[src/rtl/logic_op_pipe.sv]
// logic_op_pipe: two-stage valid/ready pipeline computing AND/OR/XOR/NAND of a and b.
// Optional macro LOGIC_OP_PARITY_EN adds parity_out, a registered ^result.
module logic_op_pipe #(
  parameter int WIDTH = 4,
  parameter int CNT_W = 8
) (
  input  logic             clk,
  input  logic             rst,
  input  logic             in_valid,
  output logic             in_ready,
  input  logic [WIDTH-1:0] a,
  input  logic [WIDTH-1:0] b,
  input  logic [1:0]       op,
  output logic             out_valid,
  input  logic             out_ready,
  output logic [WIDTH-1:0] result,
  output logic             zero,
`ifdef LOGIC_OP_PARITY_EN
  output logic             parity_out,
`endif
  output logic [CNT_W-1:0] xfer_count
);

  typedef enum logic [1:0] {
    OP_AND  = 2'b00,
    OP_OR   = 2'b01,
    OP_XOR  = 2'b10,
    OP_NAND = 2'b11
  } opSel_e;

  logic             s1Valid_q, s1Valid_d;
  logic [WIDTH-1:0] s1A_q, s1A_d;
  logic [WIDTH-1:0] s1B_q, s1B_d;
  opSel_e           s1Op_q, s1Op_d;

  logic             s2Valid_q, s2Valid_d;
  logic [WIDTH-1:0] result_q, result_d;
  logic             zero_q, zero_d;
  logic [CNT_W-1:0] count_q, count_d;
`ifdef LOGIC_OP_PARITY_EN
  logic             parity_q, parity_d;
`endif

  logic             s2Adv;
  logic             inReady;
  logic             inFire;
  logic             outFire;
  logic [WIDTH-1:0] opResult;

  // S1 may move into S2 whenever S2 is empty or is being drained this cycle.
  always_comb begin
    s2Adv   = s1Valid_q & (~s2Valid_q | out_ready);
    inReady = ~s1Valid_q | s2Adv;
    inFire  = in_valid & inReady;
    outFire = s2Valid_q & out_ready;
  end

  always_comb begin
    opResult = '0;
    case (s1Op_q)
      OP_AND:  opResult = s1A_q & s1B_q;
      OP_OR:   opResult = s1A_q | s1B_q;
      OP_XOR:  opResult = s1A_q ^ s1B_q;
      OP_NAND: opResult = ~(s1A_q & s1B_q);
      default: opResult = '0;
    endcase
  end

  always_comb begin
    s1Valid_d = s1Valid_q;
    s1A_d     = s1A_q;
    s1B_d     = s1B_q;
    s1Op_d    = s1Op_q;
    s2Valid_d = s2Valid_q;
    result_d  = result_q;
    zero_d    = zero_q;
    count_d   = count_q;
`ifdef LOGIC_OP_PARITY_EN
    parity_d  = parity_q;
`endif

    if (inFire) begin
      s1Valid_d = 1'b1;
      s1A_d     = a;
      s1B_d     = b;
      s1Op_d    = opSel_e'(op);
    end else if (s2Adv) begin
      s1Valid_d = 1'b0;
    end

    // Result fields only load on advance, so they stay frozen while stalled.
    if (s2Adv) begin
      s2Valid_d = 1'b1;
      result_d  = opResult;
      zero_d    = ~|opResult;
`ifdef LOGIC_OP_PARITY_EN
      parity_d  = ^opResult;
`endif
    end else if (outFire) begin
      s2Valid_d = 1'b0;
    end

    if (outFire) begin
      count_d = count_q + 1'b1;
    end
  end

  always_ff @(posedge clk) begin
    if (rst) begin
      s1Valid_q <= 1'b0;
      s1A_q     <= '0;
      s1B_q     <= '0;
      s1Op_q    <= OP_AND;
      s2Valid_q <= 1'b0;
      result_q  <= '0;
      zero_q    <= 1'b0;
      count_q   <= '0;
`ifdef LOGIC_OP_PARITY_EN
      parity_q  <= 1'b0;
`endif
    end else begin
      s1Valid_q <= s1Valid_d;
      s1A_q     <= s1A_d;
      s1B_q     <= s1B_d;
      s1Op_q    <= s1Op_d;
      s2Valid_q <= s2Valid_d;
      result_q  <= result_d;
      zero_q    <= zero_d;
      count_q   <= count_d;
`ifdef LOGIC_OP_PARITY_EN
      parity_q  <= parity_d;
`endif
    end
  end

  assign in_ready   = inReady;
  assign out_valid  = s2Valid_q;
  assign result     = result_q;
  assign zero       = zero_q;
  assign xfer_count = count_q;
`ifdef LOGIC_OP_PARITY_EN
  assign parity_out = parity_q;
`endif

endmodule

[config.mk]
export PLATFORM = ihp-sg13g2
export DESIGN_NAME = logic_op_pipe
export DESIGN_NICKNAME = d
export VERILOG_FILES = /design/src/rtl/logic_op_pipe.sv
export SDC_FILE = /design/constraint.sdc
export NUM_CORES = 1
export LEC_CHECK = 0
export ABC_AREA = 1
export ABC_CLOCK_PERIOD_IN_PS = 900
export BUFFER_PORTS_ARGS = -buffer_cell sg13g2_buf_2
export CAP_MARGIN = 10
export CELL_PAD_IN_SITES_DETAIL_PLACEMENT = 0
export CELL_PAD_IN_SITES_GLOBAL_PLACEMENT = 1
export CORE_MARGIN = 24
export CORE_UTILIZATION = 39
export CTS_BUF_LIST = sg13g2_buf_8
export DETAILED_ROUTE_END_ITERATION = 8
export PLACE_DENSITY = 0.9
export SLEW_MARGIN = 30
export SYNTH_ARGS = -nofsm -noshare
export SYNTH_HDL_FRONTEND = slang
export SYNTH_SLANG_ARGS = --single-unit
[constraint.sdc]
create_clock -name clk -period 0.9 [get_ports clk]
set_input_delay 0.135 -clock clk [delete_from_list [all_inputs] [get_ports clk]]
set_output_delay 0.135 -clock clk [all_outputs]
set_load 0.05 [all_outputs]
[ihp-sg13g2_excerpts/config.mk]
# Excerpt of ihp-sg13g2/config.mk
# A value set with ?= is a default, which the design's own settings replace.
export DONT_USE_CELLS += \
sg13g2_lgcp_1 \
sg13g2_sighold \
sg13g2_slgcp_1 \
sg13g2_dfrbp_2
export MIN_ROUTING_LAYER    ?= Metal2
export MAX_ROUTING_LAYER    ?= Metal5
[ihp-sg13g2_excerpts/tech.lef]
# Excerpt of ihp-sg13g2/lef/sg13g2_tech.lef
LAYER Metal2
  TYPE ROUTING ;
  DIRECTION VERTICAL ;
  PITCH 0.48 ;
  WIDTH 0.20 ;
END Metal2
LAYER Metal3
  TYPE ROUTING ;
  DIRECTION HORIZONTAL ;
  PITCH 0.42 ;
  WIDTH 0.20 ;
END Metal3
LAYER Metal4
  TYPE ROUTING ;
  DIRECTION VERTICAL ;
  PITCH 0.48 ;
  WIDTH 0.20 ;
END Metal4
LAYER Metal5
  TYPE ROUTING ;
  DIRECTION HORIZONTAL ;
  PITCH 0.42 ;
  WIDTH 0.20 ;
END Metal5
# Excerpt of ihp-sg13g2/lef/sg13g2_stdcell.lef
SITE CoreSite
  CLASS CORE ;
  SIZE 0.48 BY 3.78 ;
END CoreSite
[ihp-sg13g2_excerpts/setRC.tcl]
# Excerpt of ihp-sg13g2/setRC.tcl
# kohm/um and pF/um, for estimates until the routed wires are extracted.
set_layer_rc -layer Metal2 -resistance 2.53519E-03 -capacitance 1.69121E-04
set_layer_rc -layer Metal3 -resistance 1.54329E-03 -capacitance 1.82832E-04
set_layer_rc -layer Metal4 -resistance 6.31424E-04 -capacitance 1.66454E-04
set_layer_rc -layer Metal5 -resistance 6.84051E-04 -capacitance 8.57431E-05
set_wire_rc -signal -resistance 2.07259E-03 -capacitance 1.73072E-04
set_wire_rc -clock -resistance 2.48603E-03 -capacitance 1.44812E-04
[ihp-sg13g2_excerpts/cells.lib]
/* Excerpt of the cell library that the flow read, with its values unchanged. Cells: for some kinds
   of gate, the type with the most total area after synthesis of run 1. Some cells of the worst
   setup path after layout of run 1 are included. Some of that path's arcs have their delay table,
   with only the index points near the path's slews and loads. Of an arc's conditions, only those
   that set its delay on the path are kept. Everything else is left out. */
/* ihp-sg13g2/lib/sg13g2_stdcell_typ_1p20V_25C.lib */
library (sg13g2_stdcell_typ_1p20V_25C) {
  delay_model : table_lookup;
  capacitive_load_unit (1,pf);
  leakage_power_unit : "1pW";
  time_unit : "1ns";
  voltage_unit : "1V";
  nom_temperature : 25;
  nom_voltage : 1.2;
  operating_conditions (sg13g2_stdcell_typ_1p20V_25C) {
    process : 1;
    temperature : 25;
    voltage : 1.2;
  }
  lu_table_template (TIMING_DELAY_7x7ds1) {
    variable_1 : input_net_transition;
    variable_2 : total_output_net_capacitance;
  }
  cell (sg13g2_a21oi_1) {
    area : 9.072;
    cell_leakage_power : 114.477;
    pin (Y) {
      direction : "output";
      function : "!((A1*A2)+B1)";
      max_capacitance : 0.3;
      timing () {
        related_pin : "B1";
        timing_sense : negative_unate;
        timing_type : combinational;
        when : "(A1 * !A2)";
        cell_rise (TIMING_DELAY_7x7ds1) {
          index_1 ("0.0186, 0.0966");
          index_2 ("0.001, 0.0234");
          values ( \
            "0.0442518, 0.177882", \
            "0.0714742, 0.213119" \
          );
        }
      }
    }
    pin (A1) {
      direction : "input";
      capacitance : 0.00301392;
      rise_capacitance : 0.00298592;
      fall_capacitance : 0.00304192;
    }
    pin (A2) {
      direction : "input";
      capacitance : 0.00304949;
      rise_capacitance : 0.00309582;
      fall_capacitance : 0.00300316;
    }
    pin (B1) {
      direction : "input";
      capacitance : 0.00287829;
      rise_capacitance : 0.0029488;
      fall_capacitance : 0.00280779;
    }
  }
  cell (sg13g2_buf_8) {
    area : 23.5872;
    pin (X) {
      direction : "output";
      function : "A";
      max_capacitance : 2.4;
      timing () {
        related_pin : "A";
        timing_sense : positive_unate;
        timing_type : combinational;
        cell_rise (TIMING_DELAY_7x7ds1) {
          index_1 ("0.0186, 0.0966, 0.174, 0.3294");
          index_2 ("0.001, 0.1872");
          values ( \
            "0.0558704, 0.128711", \
            "0.0936785, 0.167695", \
            "0.118276, 0.194256", \
            "0.153844, 0.234287" \
          );
        }
      }
    }
    pin (A) {
      direction : "input";
      capacitance : 0.00856578;
      rise_capacitance : 0.00870885;
      fall_capacitance : 0.00842272;
    }
  }
  cell (sg13g2_dfrbpq_1) {
    area : 48.9888;
    cell_leakage_power : 510.516;
    pin (Q) {
      direction : "output";
      function : "IQ";
      max_capacitance : 0.3;
    }
    pin (CLK) {
      direction : "input";
      capacitance : 0.00276968;
      rise_capacitance : 0.00296935;
      fall_capacitance : 0.00253673;
    }
    pin (D) {
      direction : "input";
      capacitance : 0.00141962;
      rise_capacitance : 0.00140953;
      fall_capacitance : 0.00142972;
    }
    pin (RESET_B) {
      direction : "input";
      capacitance : 0.00508666;
      rise_capacitance : 0.00509659;
      fall_capacitance : 0.00507838;
    }
    ff (IQ,IQN) {
      clear : "RESET_B'";
      clocked_on : "CLK";
      next_state : "D";
    }
  }
  cell (sg13g2_dfrbpq_2) {
    area : 50.8032;
    pin (Q) {
      direction : "output";
      function : "IQ";
      max_capacitance : 0.6;
      timing () {
        related_pin : "CLK";
        timing_sense : non_unate;
        timing_type : rising_edge;
        cell_rise (TIMING_DELAY_7x7ds1) {
          index_1 ("0.0186, 0.0966");
          index_2 ("0.001, 0.0468");
          values ( \
            "0.167479, 0.239245", \
            "0.205028, 0.276785" \
          );
        }
      }
    }
    pin (CLK) {
      direction : "input";
      capacitance : 0.00277906;
      rise_capacitance : 0.00297907;
      fall_capacitance : 0.00254571;
    }
    pin (D) {
      direction : "input";
      capacitance : 0.00142328;
      rise_capacitance : 0.00141333;
      fall_capacitance : 0.00143324;
    }
    pin (RESET_B) {
      direction : "input";
      capacitance : 0.00513072;
      rise_capacitance : 0.00514108;
      fall_capacitance : 0.00512209;
    }
    ff (IQ,IQN) {
      clear : "RESET_B'";
      clocked_on : "CLK";
      next_state : "D";
    }
  }
  cell (sg13g2_nand2_1) {
    area : 7.2576;
    cell_leakage_power : 81.2456;
    pin (Y) {
      direction : "output";
      function : "!(A*B)";
      max_capacitance : 0.3;
    }
    pin (A) {
      direction : "input";
      capacitance : 0.00288593;
      rise_capacitance : 0.00292764;
      fall_capacitance : 0.00284422;
    }
    pin (B) {
      direction : "input";
      capacitance : 0.00297812;
      rise_capacitance : 0.00309603;
      fall_capacitance : 0.0028602;
    }
  }
  cell (sg13g2_nand2_2) {
    area : 10.8864;
    pin (Y) {
      direction : "output";
      function : "!(A*B)";
      max_capacitance : 0.6;
      timing () {
        related_pin : "A";
        timing_sense : negative_unate;
        timing_type : combinational;
        cell_rise (TIMING_DELAY_7x7ds1) {
          index_1 ("0.0966, 0.174, 0.3294");
          index_2 ("0.001, 0.0468");
          values ( \
            "0.0389719, 0.129352", \
            "0.0479238, 0.162963", \
            "0.0586559, 0.215349" \
          );
        }
      }
    }
    pin (A) {
      direction : "input";
      capacitance : 0.00559162;
      rise_capacitance : 0.00568422;
      fall_capacitance : 0.00549903;
    }
    pin (B) {
      direction : "input";
      capacitance : 0.00571313;
      rise_capacitance : 0.00595231;
      fall_capacitance : 0.00547395;
    }
  }
  cell (sg13g2_o21ai_1) {
    area : 9.072;
    cell_leakage_power : 126.64;
    pin (Y) {
      direction : "output";
      function : "!((A1+A2)*B1)";
      max_capacitance : 0.3;
      timing () {
        related_pin : "A2";
        timing_sense : negative_unate;
        timing_type : combinational;
        cell_fall (TIMING_DELAY_7x7ds1) {
          index_1 ("0.0186, 0.0966, 0.174");
          index_2 ("0.001, 0.0234, 0.039");
          values ( \
            "0.0393224, 0.133673, 0.19786", \
            "0.0625656, 0.168741, 0.233757", \
            "0.0752713, 0.197652, 0.26575" \
          );
        }
      }
    }
    pin (A1) {
      direction : "input";
      capacitance : 0.00337155;
      rise_capacitance : 0.00346418;
      fall_capacitance : 0.00327892;
    }
    pin (A2) {
      direction : "input";
      capacitance : 0.0033406;
      rise_capacitance : 0.00352754;
      fall_capacitance : 0.00315366;
    }
    pin (B1) {
      direction : "input";
      capacitance : 0.00320963;
      rise_capacitance : 0.00329962;
      fall_capacitance : 0.00311964;
    }
  }
}
* Yosys cells after proc, flatten, opt, wreduce, memory -nomap -nowiden
Cells that the tools add are included.
** Operators by class
- Mux-type cells :: 5
- Reductions and logical operators :: 5
- Equal/unequal tests :: 3
- Bitwise logic cells :: 11
- Add/sub/neg operators :: 1
** Operator list (count)
- $pmux W4 S4 :: 1
- $add A8 B1 Y8 const B :: 1
- $and A4 B4 Y4 :: 1
- $eq A2 B2 Y1 const B :: 2
- $mux W1 :: 4
- $not A4 Y4 :: 1
- $or A4 B4 Y4 :: 1
- $reduce_bool A2 Y1 :: 2
- $reduce_or A4 Y1 :: 1
- $xor A4 B4 Y4 :: 1
- $and A1 B1 Y1 :: 3
- $eq A2 B1 Y1 const B :: 1
- $logic_not A2 Y1 :: 1
- $not A1 Y1 :: 2
- $or A1 B1 Y1 :: 2
- $logic_not A1 Y1 :: 1
** Word-level totals
- Register bits after elaboration :: 25
- Bits of input ports :: 14
- Output and inout bits :: 15

* Logic depth before layout (Yosys ltp)
Gate-level depths: netlist of run 1.
- Depth after elaboration :: 6
- Mapped depth :: 7
- Depth with buffers taken out :: 7

* Worst setup path before layout of run 1
No wires, ideal clock.
- Path type :: register to register
- Start point :: register s2Valid_q (netlist: out_valid)
- End point :: register s1B_q[0]
- Library setup time :: 0.123 ns
- Arrival time :: 1.259 ns
- Stages on the path, launching flop included :: 6
- Path slack :: -0.483 ns
- Cells stage by stage :: dfrbpq_1 > nand3_1 > nand2_1 > buf_2 > o21ai_1 > a21oi_1
** Between the ends
- Longest elaborated chain between the ends :: 5
** Ends and longest elaborated chain
- start, declared :: RTL line 36 : logic s2Valid_q, s2Valid_d;
- start signal, assigned :: RTL line 126 : s2Valid_q <= s2Valid_d;
- $not A1 Y1 :: RTL line 52 : s2Adv = s1Valid_q & (~s2Valid_q | out_ready);
- $or A1 B1 Y1 :: RTL line 52
- $and A1 B1 Y1 :: RTL line 52
- $or A1 B1 Y1 :: RTL line 53 : inReady = ~s1Valid_q | s2Adv;
- via in_ready :: RTL line 10 : output logic in_ready,
- $and A1 B1 Y1 :: RTL line 54 : inFire = in_valid & inReady;
- end signal, assigned :: RTL line 112 : s1B_q <= '0;
- end signal, assigned :: RTL line 124 : s1B_q <= s1B_d;
- end, declared :: RTL line 33 : logic [WIDTH-1:0] s1B_q, s1B_d;
The timed path passes the listed nets, and every way through them passes these cells.
A chain may end at the register's enable or synchronous reset.

* Worst setup path after layout of run 1
- Start point :: register s2Valid_q (netlist: out_valid)
- End point :: register s1Op_q[1]
** Between the ends
- Longest elaborated chain between the ends :: 5
** Ends and longest elaborated chain
- $not A1 Y1 :: RTL line 52
- $or A1 B1 Y1 :: RTL line 52
- $and A1 B1 Y1 :: RTL line 52
- $or A1 B1 Y1 :: RTL line 53
- $and A1 B1 Y1 :: RTL line 54
- end signal, assigned :: RTL line 125 : s1Op_q <= s1Op_d;
- end, declared :: RTL line 34 : opSel_e s1Op_q, s1Op_d;
Every way passes these cells.

* The excerpt's cells in the synthesized netlist of run 1
** Instances and area
- dfrbpq_1 :: count 25, total area 1224.7 um^2
- a21oi_1 :: count 17, total area 154.2 um^2
- o21ai_1 :: count 16, total area 145.2 um^2
- nand2_1 :: count 18, total area 130.6 um^2
- nand2_2 :: count 2, total area 21.8 um^2
- other types (11) :: count 63, total area 499.0 um^2
- all cells :: count 141, total area 2175.5 um^2

* Cell delays on the worst setup path of the routed design of run 1
Extracted parasitics: loads include the wires, and delays are computed at the effective capacitance, not at the whole load.
** Start of the path
- Path type :: register to register
- Clock arrival at the launching flip-flop :: 0.1432 ns
** Arc by arc
- dfrbpq_2 :: arc CLK to Q, edges rise to rise, wire delay to the input 0.0000 ns, input transition 0.0299 ns, fanout 2, load 0.0187 pF, cell delay 0.2005 ns
- buf_8 :: arc A to X, edges rise to rise, wire delay to the input 0.0003 ns, input transition 0.0504 ns, fanout 2, load 0.0191 pF, cell delay 0.0784 ns
- nand3_1 :: arc A to Y, edges rise to fall, wire delay to the input 0.0003 ns, input transition 0.0242 ns, fanout 2, load 0.0148 pF, cell delay 0.1302 ns
- nand2_2 :: arc A to Y, edges fall to rise, wire delay to the input 0.0003 ns, input transition 0.1442 ns, fanout 4, load 0.0324 pF, cell delay 0.1165 ns
- buf_8 :: arc A to X, edges rise to rise, wire delay to the input 0.0005 ns, input transition 0.0982 ns, fanout 8, load 0.0345 pF, cell delay 0.1074 ns
- o21ai_1 :: arc A2 to Y, edges rise to fall, wire delay to the input 0.0003 ns, input transition 0.0330 ns, fanout 1, load 0.0086 pF, cell delay 0.0765 ns
- a21oi_1 :: arc B1 to Y, edges fall to rise, wire delay to the input 0.0001 ns, input transition 0.0704 ns, fanout 1, load 0.0052 pF, cell delay 0.0886 ns
** At the end point
- Arrival time :: 0.9431 ns
- Required time :: 0.9129 ns
- Path slack :: -0.0302 ns

==> results_dict.tcl, run 1 <==
set metrics [dict create \
    area_growth_pct 38.37 \
    grtUsagemetal4_pct 0 \
    io_pins 29 \
    nWellTaps 0 \
    place_hpwl_um 3653 \
    final_cells 222 \
    overflow 0 \
    ys_seq_area_share_pct 56.30 \
    cp_top_family "simple AND/OR/NAND/NOR gates" \
    cts-root-buf "buf_8" \
    critPathKind "flop to flop" \
    clkLatencyLatePin_ps 140 \
    switchingPower_mw 0.4592 \
    switching_share_pct 17.99 \
    metal2_usage_pct 11.87 \
    rsz0062_at_grt "yes" \
    grt_pass1_vias 1129 \
    gp_congestion 0.4708 \
    layout-drive-gt1-share_pct 27.93 \
    routed_wl_um 4587 \
    vias 1107 \
    clock_sinks 25 \
    grt_pass1_wl_um 7200 \
    num_rows 19 \
    p_leak_nw 161.3 \
    core_sq_mm 0.005343 \
    final_nets 235 \
    dr.pass1.iters 4 \
    cap_violations 0 \
    portBuffers 28 \
    worst_slew_pin_slew_ps 144.2 \
    cts-buffers-inserted 5 \
    cts_max_level 2 \
    clk_pin_slew_ps 30 \
    worstPathRequired_ps 910 \
    cts_tree "done" \
    slew_violations 0 \
    worst_ep_arrival_time_ps 940 \
    yosysTopAreaCell "dfrbpq_1" \
    syn_inst 141 \
    viasPerCell 4.986 \
    r2r_start "out_valid" \
    slowest_delay_ps 200 \
    period_share_pct 103.4 \
    cp-end-kind "flop" \
    synthTopCellsByArea "dfrbpq_1 56%, a21oi_1 7.1%, o21ai_1 6.7%" \
    clock_skew_ps 1.151 \
    intPower_mw 2.094 \
    path_cells "buf_8, nand3_1, nand2_2, buf_8, o21ai_1, a21oi_1" \
    syn_area_per_cell_sq_um 15.43 \
    layout_setup_ws_ps -30.20 \
    finalSetupViolations 2 \
    synthDistinctLibCells 16 \
    min-delay-start "rst" \
    cpMostUsedCell "buf_8" \
    holdCritPathClass "primary input to flop" \
    fin_crit_ps 930.2 \
    final_hold_viol_count 0 \
    critPathSlowestCell "dfrbpq_2" \
    hold_path_depth 2 \
    fillers 308 \
    holdPathEnd "zero" \
    max_freq_ghz 1.075 \
    holdBufCountCts 0 \
    comb_power_share_pct 9.8 \
    die_y_um 122.7 \
    r2r-end "s1Op_q[1]" \
    status "finished, violations left" \
    ant_nets 0 \
    reg2reg_slack_ps -30 \
    synth-warning-count 1 \
    powerDensity_mw_per_mm2 848.2 \
    clock_power_share_pct 27.6 \
    cp_num_buf_inv 2 \
    diodes 0 \
    wl_per_cell_um 20.66 \
    start_util_pct 40.71 \
    synth_area_sq_mm 0.002175 \
    synth.top_cell.area_share_pct 56.30 \
    dr.first_iter.drc_count 58 \
    finalSetupTns_ps -36.38 \
    clock_path_buffers 2 \
    grt_use_total_pct 4.278 \
    path_max_fanout 8 \
    ir_worst_vdd_v 0.005280 \
    holdWs_ps 146.8 \
    drc_errors 0 \
    die_area_sq_mm 0.01505 \
    violations "negative setup slack" \
    busiest_layer "Metal2" \
    ys_ff_latch 25 \
    p_seq_share_pct 62.6 \
    relSlewSlack_pct 94.25 \
    placed_cells_incl_taps 206 \
    metal3_usage_pct 5.944 \
    utilization_pct 56.33 \
    grt_antenna_before_repair 0 \
    grt_max_degree 9 \
    crit_path_start_kind "flop" \
    drv_fanout 0 \
    finalPower_mw 2.553 \
    fp.dieW_um 122.7 \
    worstRegToRegCells 6 \
]
repair_timing:
| item | CTS | global route |
|---|---|---|
| setup buffers | 2 | 6 |
| pin swaps | 0 | 9 |
| endpoints found under the hold margin | 0 | 0 |
| resized for setup | 1 | 15 |
| gates cloned | 0 | 0 |
| endpoints found under the setup margin | 2 | 15 |
power groups by stage:
| stage | logic, mW | clock network, mW | registers, mW |
|---|---|---|---|
| 5_1_grt | 0.279 | 0.777 | 1.60 |
| 6_report | 0.251 | 0.705 | 1.60 |
| 2_1_floorplan | 0.110 | 0 | 1.64 |
| 3_5_place_dp | 0.226 | 0 | 1.61 |
| 3_3_place_gp | 0.217 | 0 | 1.61 |
| 4_1_cts | 0.227 | 0.726 | 1.59 |
layout make-up:
class,instances,area [sq um],share of cell area (%)
flip-flops and latches,25,1232,40.93
multi-input cells,94,841.9,27.97
repair buffers,53,528.0,17.54
tie cells,25,181.4,6.028
clock buffers,5,117.9,3.918
inverters,17,92.53,3.074
clock inverters,3,16.33,0.5425
synthesized netlist by cell type:
master / instances
tiehi: 1
nor2b_1: 6
nand2b_1: 1
buf_2: 4
inv_1: 17
a21oi_2: 1
nor3_1: 6
dfrbpq_1: 25
nor2_1: 12
o21ai_1: 16
nand2_1: 18
a21oi_1: 17
nor2_2: 4
and2_1: 1
nand3_1: 10
nand2_2: 2
per-stage QoR:
stage / worst slack [ps] / area (sq um)
6_report: -30.20 / 3010
5_1_grt: -89.67 / 3010
4_1_cts: 1.870 / 2878
3_5_place_dp: -50.87 / 2723
3_3_place_gp: 9.349 / 2723
2_1_floorplan: -303.5 / 2373
sequential cells by signal (all words and copies together) (netlist names):
| signal | flops |
|---|---|
| out_valid | 1 |
| result | 4 |
| s1A_q | 4 |
| s1B_q | 4 |
| s1Op_q | 2 |
| s1Valid_q | 1 |
| xfer_count | 8 |
| zero | 1 |
cell families (layout without fill, tap and decap cells):
kind of cell,count (synthesis),after routing,synth area share [%]
flops,25,25,56.30
compound gates,34,34,14.43
other cells,1,25,0.3336
buf+inv,21,78,5.922
simple gates,60,60,23.02
worst reg2reg max path, stage delays in order, from the launching register on:
cell	delay (ps)
dfrbpq_2	200
buf_8	80
nand3_1	130
nand2_2	120
buf_8	110
o21ai_1	80
a21oi_1	90
layout by cell type, fill, tap and decap left out, types with 2 or more instances in the layout:
cell type  Yosys  final
buf_8          0     10
tiehi          1     25
nand2_1       18     16
a21oi_1       17     17
nand3_1       10     10
buf_2          4     34
nor2b_2        0      2
nor3_1         6      5
nor2_1        12     11
o21ai_1       16     16
dfrbpq_2       0      4
inv_1         17     20
nand2_2        2      4
nor2b_1        6      4
nor2_2         4      5
dfrbpq_1      25     21
buf_1          0     14
worst max path at each step:
stage / from / to / slack [ps] / depth (start not counted)
final: out_valid / s1Op_q[1] / -30 / 6
after detailed placement: out_ready / xfer_count[7] / -50 / 8
after global placement: out_ready / xfer_count[7] / 9 / 8
after global routing: out_valid / s1Op_q[1] / -90 / 6
after floorplan: out_valid / s1B_q[0] / -300 / 5
after CTS: out_valid / in_ready / 2 / 4
per-layer routing:
metal / up-vias / wire, um / share of wire [%]
Metal1: 616 / - / -
Metal2: 479 / 2874 / 63
Metal3: 10 / 1658 / 36
Metal4: 2 / 51 / 1.1
Metal5: - / 2 / 0.044
No activity file was read; power rests on OpenSTA's default activity.
==> run 2: changes to the inputs <==
Settings changed: ABC_CLOCK_PERIOD_IN_PS 900 to 940, CORE_MARGIN 24 to not set, CORE_UTILIZATION 39 to 43, PLACE_DENSITY 0.9 to 0.94.
Clock period 0.9 ns to 0.94 ns, I/O delays scaled along.
==> run 2 against run 1 <==
The flow now finishes without violations. Clock power shrank 6.8%. Final cell count shrank 4.5%. Combinational power shrank 20%. Critical path type unchanged.
==> results_dict.tcl, run 2 (synthesis gave the netlist of run 1 again) <==
set metrics [dict create \
    slew_violations 0 \
    vias 1059 \
    grt_max_degree 9 \
    clock_sinks 25 \
    rsz0062_at_grt "no" \
    fp.dieW_um 106.1 \
    clock_skew_ps 2.190 \
    period_share_pct 91.98 \
    p_leak_nw 136.2 \
    area_growth_pct 30.19 \
    viasPerCell 4.995 \
    finalPower_mw 2.384 \
    clk_pin_slew_ps 30 \
    drc_errors 0 \
    status "finished clean" \
    worst_slew_pin_slew_ps 148.2 \
    grt_antenna_before_repair 0 \
    core_sq_mm 0.004801 \
    grt_use_total_pct 5.049 \
    crit_path_start_kind "flop" \
    wl_per_cell_um 17.62 \
    grt_pass1_wl_um 6076 \
    place_hpwl_um 3013 \
    cts_tree "done" \
    holdWs_ps 160.5 \
    final_nets 225 \
    dr_wl_metal3_um 1569 \
    routed_wl_um 3736 \
    portBuffers 28 \
    die_y_um 106.1 \
    max_freq_ghz 1.157 \
    grt_pass1_vias 1031 \
    clkLatencyLatePin_ps 140 \
    ant_nets 0 \
    drt-metal2-wl_um 2131 \
    layout_common_cells "32 x buf_2, 25 x tiehi, 22 x dfrbpq_1" \
    worstPathRequired_ps 960 \
    wl_metal4_um 35 \
    powerDensity_mw_per_mm2 841.7 \
    clock_path_buffers 2 \
    nWellTaps 0 \
    ir_worst_vdd_v 0.004332 \
    drv_fanout 0 \
    utilization_pct 58.99 \
    diodes 0 \
    largest_reg_flops 8 \
    final_common_cell "buf_2" \
    cts_max_level 2 \
    overflow 0 \
    start_util_pct 45.31 \
    die_area_sq_mm 0.01126 \
    cp-end-kind "flop" \
    dr.first_iter.drc_count 53 \
    critPathKind "flop to flop" \
    post-place-ws_ps 52.79 \
    cts-root-buf "buf_8" \
    layout-drive-gt1-share_pct 23.58 \
    layout_setup_ws_ps 75.35 \
    worst_ep_arrival_time_ps 890 \
    finalSetupViolations 0 \
    final_hold_viol_count 0 \
    cts-buffers-inserted 5 \
    fin_crit_ps 864.6 \
    cap_violations 0 \
    relSlewSlack_pct 94.09 \
    dr.pass1.iters 4 \
    gp_congestion 0.4989 \
    path_max_fanout 4 \
    io_pins 29 \
    holdCritPathClass "primary input to flop" \
    num_rows 18 \
]
[run 2: changes by cell type in the layout (fill, tap and decap cells not counted), sizes merged]
cell / change
buf: -10
[run 2: cell type report]
class / instances / area, sq um
repair buffers: 43 / 370.1
fillers: 262 / 1969
flip-flops and latches: 25 / 1230
tie cells: 25 / 181.4
multi-input cells: 94 / 823.7
clock buffers: 5 / 117.9
inverters: 17 / 92.53
clock inverters: 3 / 16.33
[run 2: path summary, 6_finish.rpt]
kind            startpoint             to  slack (ps)  depth (start not counted)
max          xfer_count[1]  xfer_count[7]          80                          7
min                    rst      out_valid         160                          2
max reg2reg  xfer_count[1]  xfer_count[7]          80                          7
min reg2reg  xfer_count[0]  xfer_count[0]         310                          2
[run 2: layer usage]
layer   share of wire, %  track usage (%)  vias up
Metal4              0.94                0        0
Metal3                42            7.814       16
Metal2                57            13.02      448
Metal1                 -                -      595
Metal5                 0                0        -
[run 2: stage by stage]
stage	area, sq um	cells	TNS (ps)
floorplan	2373	165	-2872
CTS	2805	209	0
detailed placement	2671	201	0
global route	2832	212	0
global placement	2671	201	0
finish	2832	212	0
[run 2: worst max-delay path: stages, from the launching register on]
cell,delay (ps)
dfrbpq_2,200
nand2_2,60
nor2_2,60
nand3_1,110
nor2_2,110
and2_2,130
nor2_2,30
nor2_2,50
[run 2: what timing repair did]
action                                  CTS  global route
resized for setup                         0             2
setup buffers                             0             3
endpoints found under the setup margin    0             2
hold buffers                              0             0
[run 2: report_power, final]
part           switching [mW]  internal (mW)
clock network           0.255          0.402
registers              0.0251           1.50
logic                   0.127         0.0729
==> run 3: changes to the inputs <==
Settings changed: ABC_AREA 1 to not set, CORE_UTILIZATION 43 to 44.
==> run 3 against run 2 <==
Clock power increased by 2%. Worst setup slack got worse by 70 ps. Wire length increased by 15%. Critical path type unchanged.
==> results_dict.tcl, run 3 <==
set metrics [dict create \
    final_common_cell "buf_2" \
    area_growth_pct 36.46 \
    rsz0062_at_grt "yes" \
    ys_seq_area_share_pct 52.69 \
    synthDistinctLibCells 26 \
    fp.dieW_um 107.7 \
    holdWs_ps 153.4 \
    grt_antenna_before_repair 0 \
    cts-buffers-inserted 5 \
    grt_pass1_wl_um 6818 \
    slowest_delay_ps 210 \
    cts-root-buf "buf_8" \
    syn_area_per_cell_sq_um 15.81 \
    path_max_fanout 5 \
    cpMostUsedCell "and2_1" \
    nWellTaps 0 \
    core_sq_mm 0.004899 \
    fin_crit_ps 935.0 \
    cap_violations 0 \
    clkLatencyLatePin_ps 140 \
    ys_ff_latch 25 \
    worstRegToRegCells 5 \
    synth.top_cell.area_share_pct 52.69 \
    cts_max_level 2 \
    final_nets 240 \
    placed_cell_area_sq_mm 0.002945 \
    drv_fanout 0 \
    cp_num_cells 5 \
    final_hold_viol_count 0 \
    synthTopCellsByArea "dfrbpq_1 53%, a21oi_1 8.2%, nand2_1 7.8%" \
    worst_slew_pin_slew_ps 158.9 \
    clk_pin_slew_ps 30 \
    io_pins 29 \
    utilization_pct 64.74 \
    num_rows 18 \
    synth_area_sq_mm 0.002324 \
    gp_congestion 0.4689 \
    die_y_um 107.7 \
    fillers 257 \
    p_leak_nw 125.1 \
    final_cells 227 \
    period_share_pct 99.47 \
    cp-end-kind "flop" \
    die_area_sq_mm 0.01160 \
    yosysTopAreaCell "dfrbpq_1" \
    worst_ep_arrival_time_ps 940 \
    cp_top_family "simple AND/OR/NAND/NOR gates" \
    powerDensity_mw_per_mm2 751.6 \
    layout_common_cells "29 x buf_2, 25 x tiehi, 21 x buf_1" \
    synth_common_cells "25 x dfrbpq_1, 25 x nand2_1, 21 x a21oi_1, 15 x nor2_1, 8 x and2_1" \
    ys.flop_type "dfrbpq_1" \
    dr_wl_metal3_um 1546 \
    wl_per_cell_um 18.93 \
    viasPerCell 5.163 \
    diodes 0 \
    start_util_pct 47.44 \
    ir_worst_vdd_v 0.005907 \
    holdBufCountCts 0 \
    routed_wl_um 4298 \
    ant_nets 0 \
    grt_use_total_pct 5.464 \
    holdCritPathClass "primary input to flop" \
    max_freq_ghz 1.070 \
    finalSetupTns_ps 0 \
    grt_max_degree 9 \
    clock_sinks 25 \
    critPathSlowestCell "or4_1" \
    clock_skew_ps 3.217 \
    clock_path_buffers 2 \
    critPathKind "flop to flop" \
    hold_path_depth 2 \
    crit_path_start_kind "flop" \
    relSlewSlack_pct 93.66 \
    synth-warning-count 1 \
    slew_violations 0 \
    layout-drive-gt1-share_pct 29.07 \
    status "finished clean" \
    grt_pass1_vias 1130 \
    portBuffers 28 \
    largest_reg_flops 8 \
    worstPathRequired_ps 940 \
    cts_tree "done" \
    syn_inst 147 \
    drt-metal2-wl_um 2630 \
    cp_num_buf_inv 0 \
    wl_metal4_um 120 \
    drc_errors 0 \
    dr.first_iter.drc_count 71 \
    place_hpwl_um 3436 \
    dr.pass1.iters 4 \
    placed_cells_incl_taps 215 \
    overflow 0 \
    seq_area_sq_mm 0.001241 \
    path_cells "and2_1, and2_1, nor3_1, or4_1, o21ai_1" \
    final_area_sq_mm 0.003172 \
    finalSetupViolations 0 \
    vias 1172 \
    multi_input_area_sq_mm 0.001098 \
]
## run 3: cell types whose count changed in the layout (fill, tap and decap cells not counted), sizes merged, moves of 7 or more
cell,before,now
o21ai,16,5
and2,1,8
nand3,10,3
inv,20,6
buf,48,59
## run 3: final timing paths
kind,slack [ps],from,end
setup reg to reg,5,s1Op_q[1],zero
hold reg to reg,300,result[3],result[3]
hold / removal,150,rst,out_valid
setup / recovery,5,s1Op_q[1],zero
## run 3: worst register-to-register path, stage delays in order (launching register included)
cell      delay, ps
dfrbpq_2        200
and2_1          120
and2_1          110
nor3_1           50
or4_1           210
o21ai_1         110
## run 3: layout make-up
cell class                      instances  area share [%]
Sequential cell                        25           39.13
Multi-Input combinational cell        112           34.61
Timing Repair Buffer                   54           15.79
Tie cell                               25           5.721
Clock buffer                            5           3.719
Clock inverter                          3          0.5149
Inverter                                3          0.5149
## run 3: logic make-up (layout without fill, tap and decap cells)
family | count (synthesis) | after routing | share of synthesized area [%]
other | 1 | 25 | 0.3123
XOR/XNOR | 8 | 8 | 4.996
buffers and inverters | 9 | 65 | 2.654
flip-flops | 25 | 25 | 52.69
AND/OR/NAND/NOR | 73 | 73 | 26.46
AO/OA/AOI/OAI | 31 | 31 | 12.88
## run 3: layer usage
layer	global-route usage (%)	vias to the layer above	part of all wire, %
Metal1	-	650	-
Metal2	15.88	496	61
Metal3	7.076	26	36
Metal4	0	0	2.8
Metal5	0	-	0
## run 3: timing repair
item,CTS,global route
setup endpoints to repair,3,6
setup buffers,0,5
resized for setup,2,15
pin swaps,1,5
## run 3: stage by stage
step | setup WS [ps] | power [mW]
3_5_place_dp | -54.92 | 1.710
4_1_cts | 2.057 | 2.384
6_report | 5.003 | 2.384
3_3_place_gp | -12.36 | 1.700
5_1_grt | -46.03 | 2.467
2_1_floorplan | -116.3 | 1.638
## run 3: power breakdown
part,switching [mW],total (mW),internal (mW)
sequential,0.0219,1.51,1.49
combinational,0.118,0.205,0.0866
clock,0.265,0.667,0.402
total,0.405,2.38,1.98
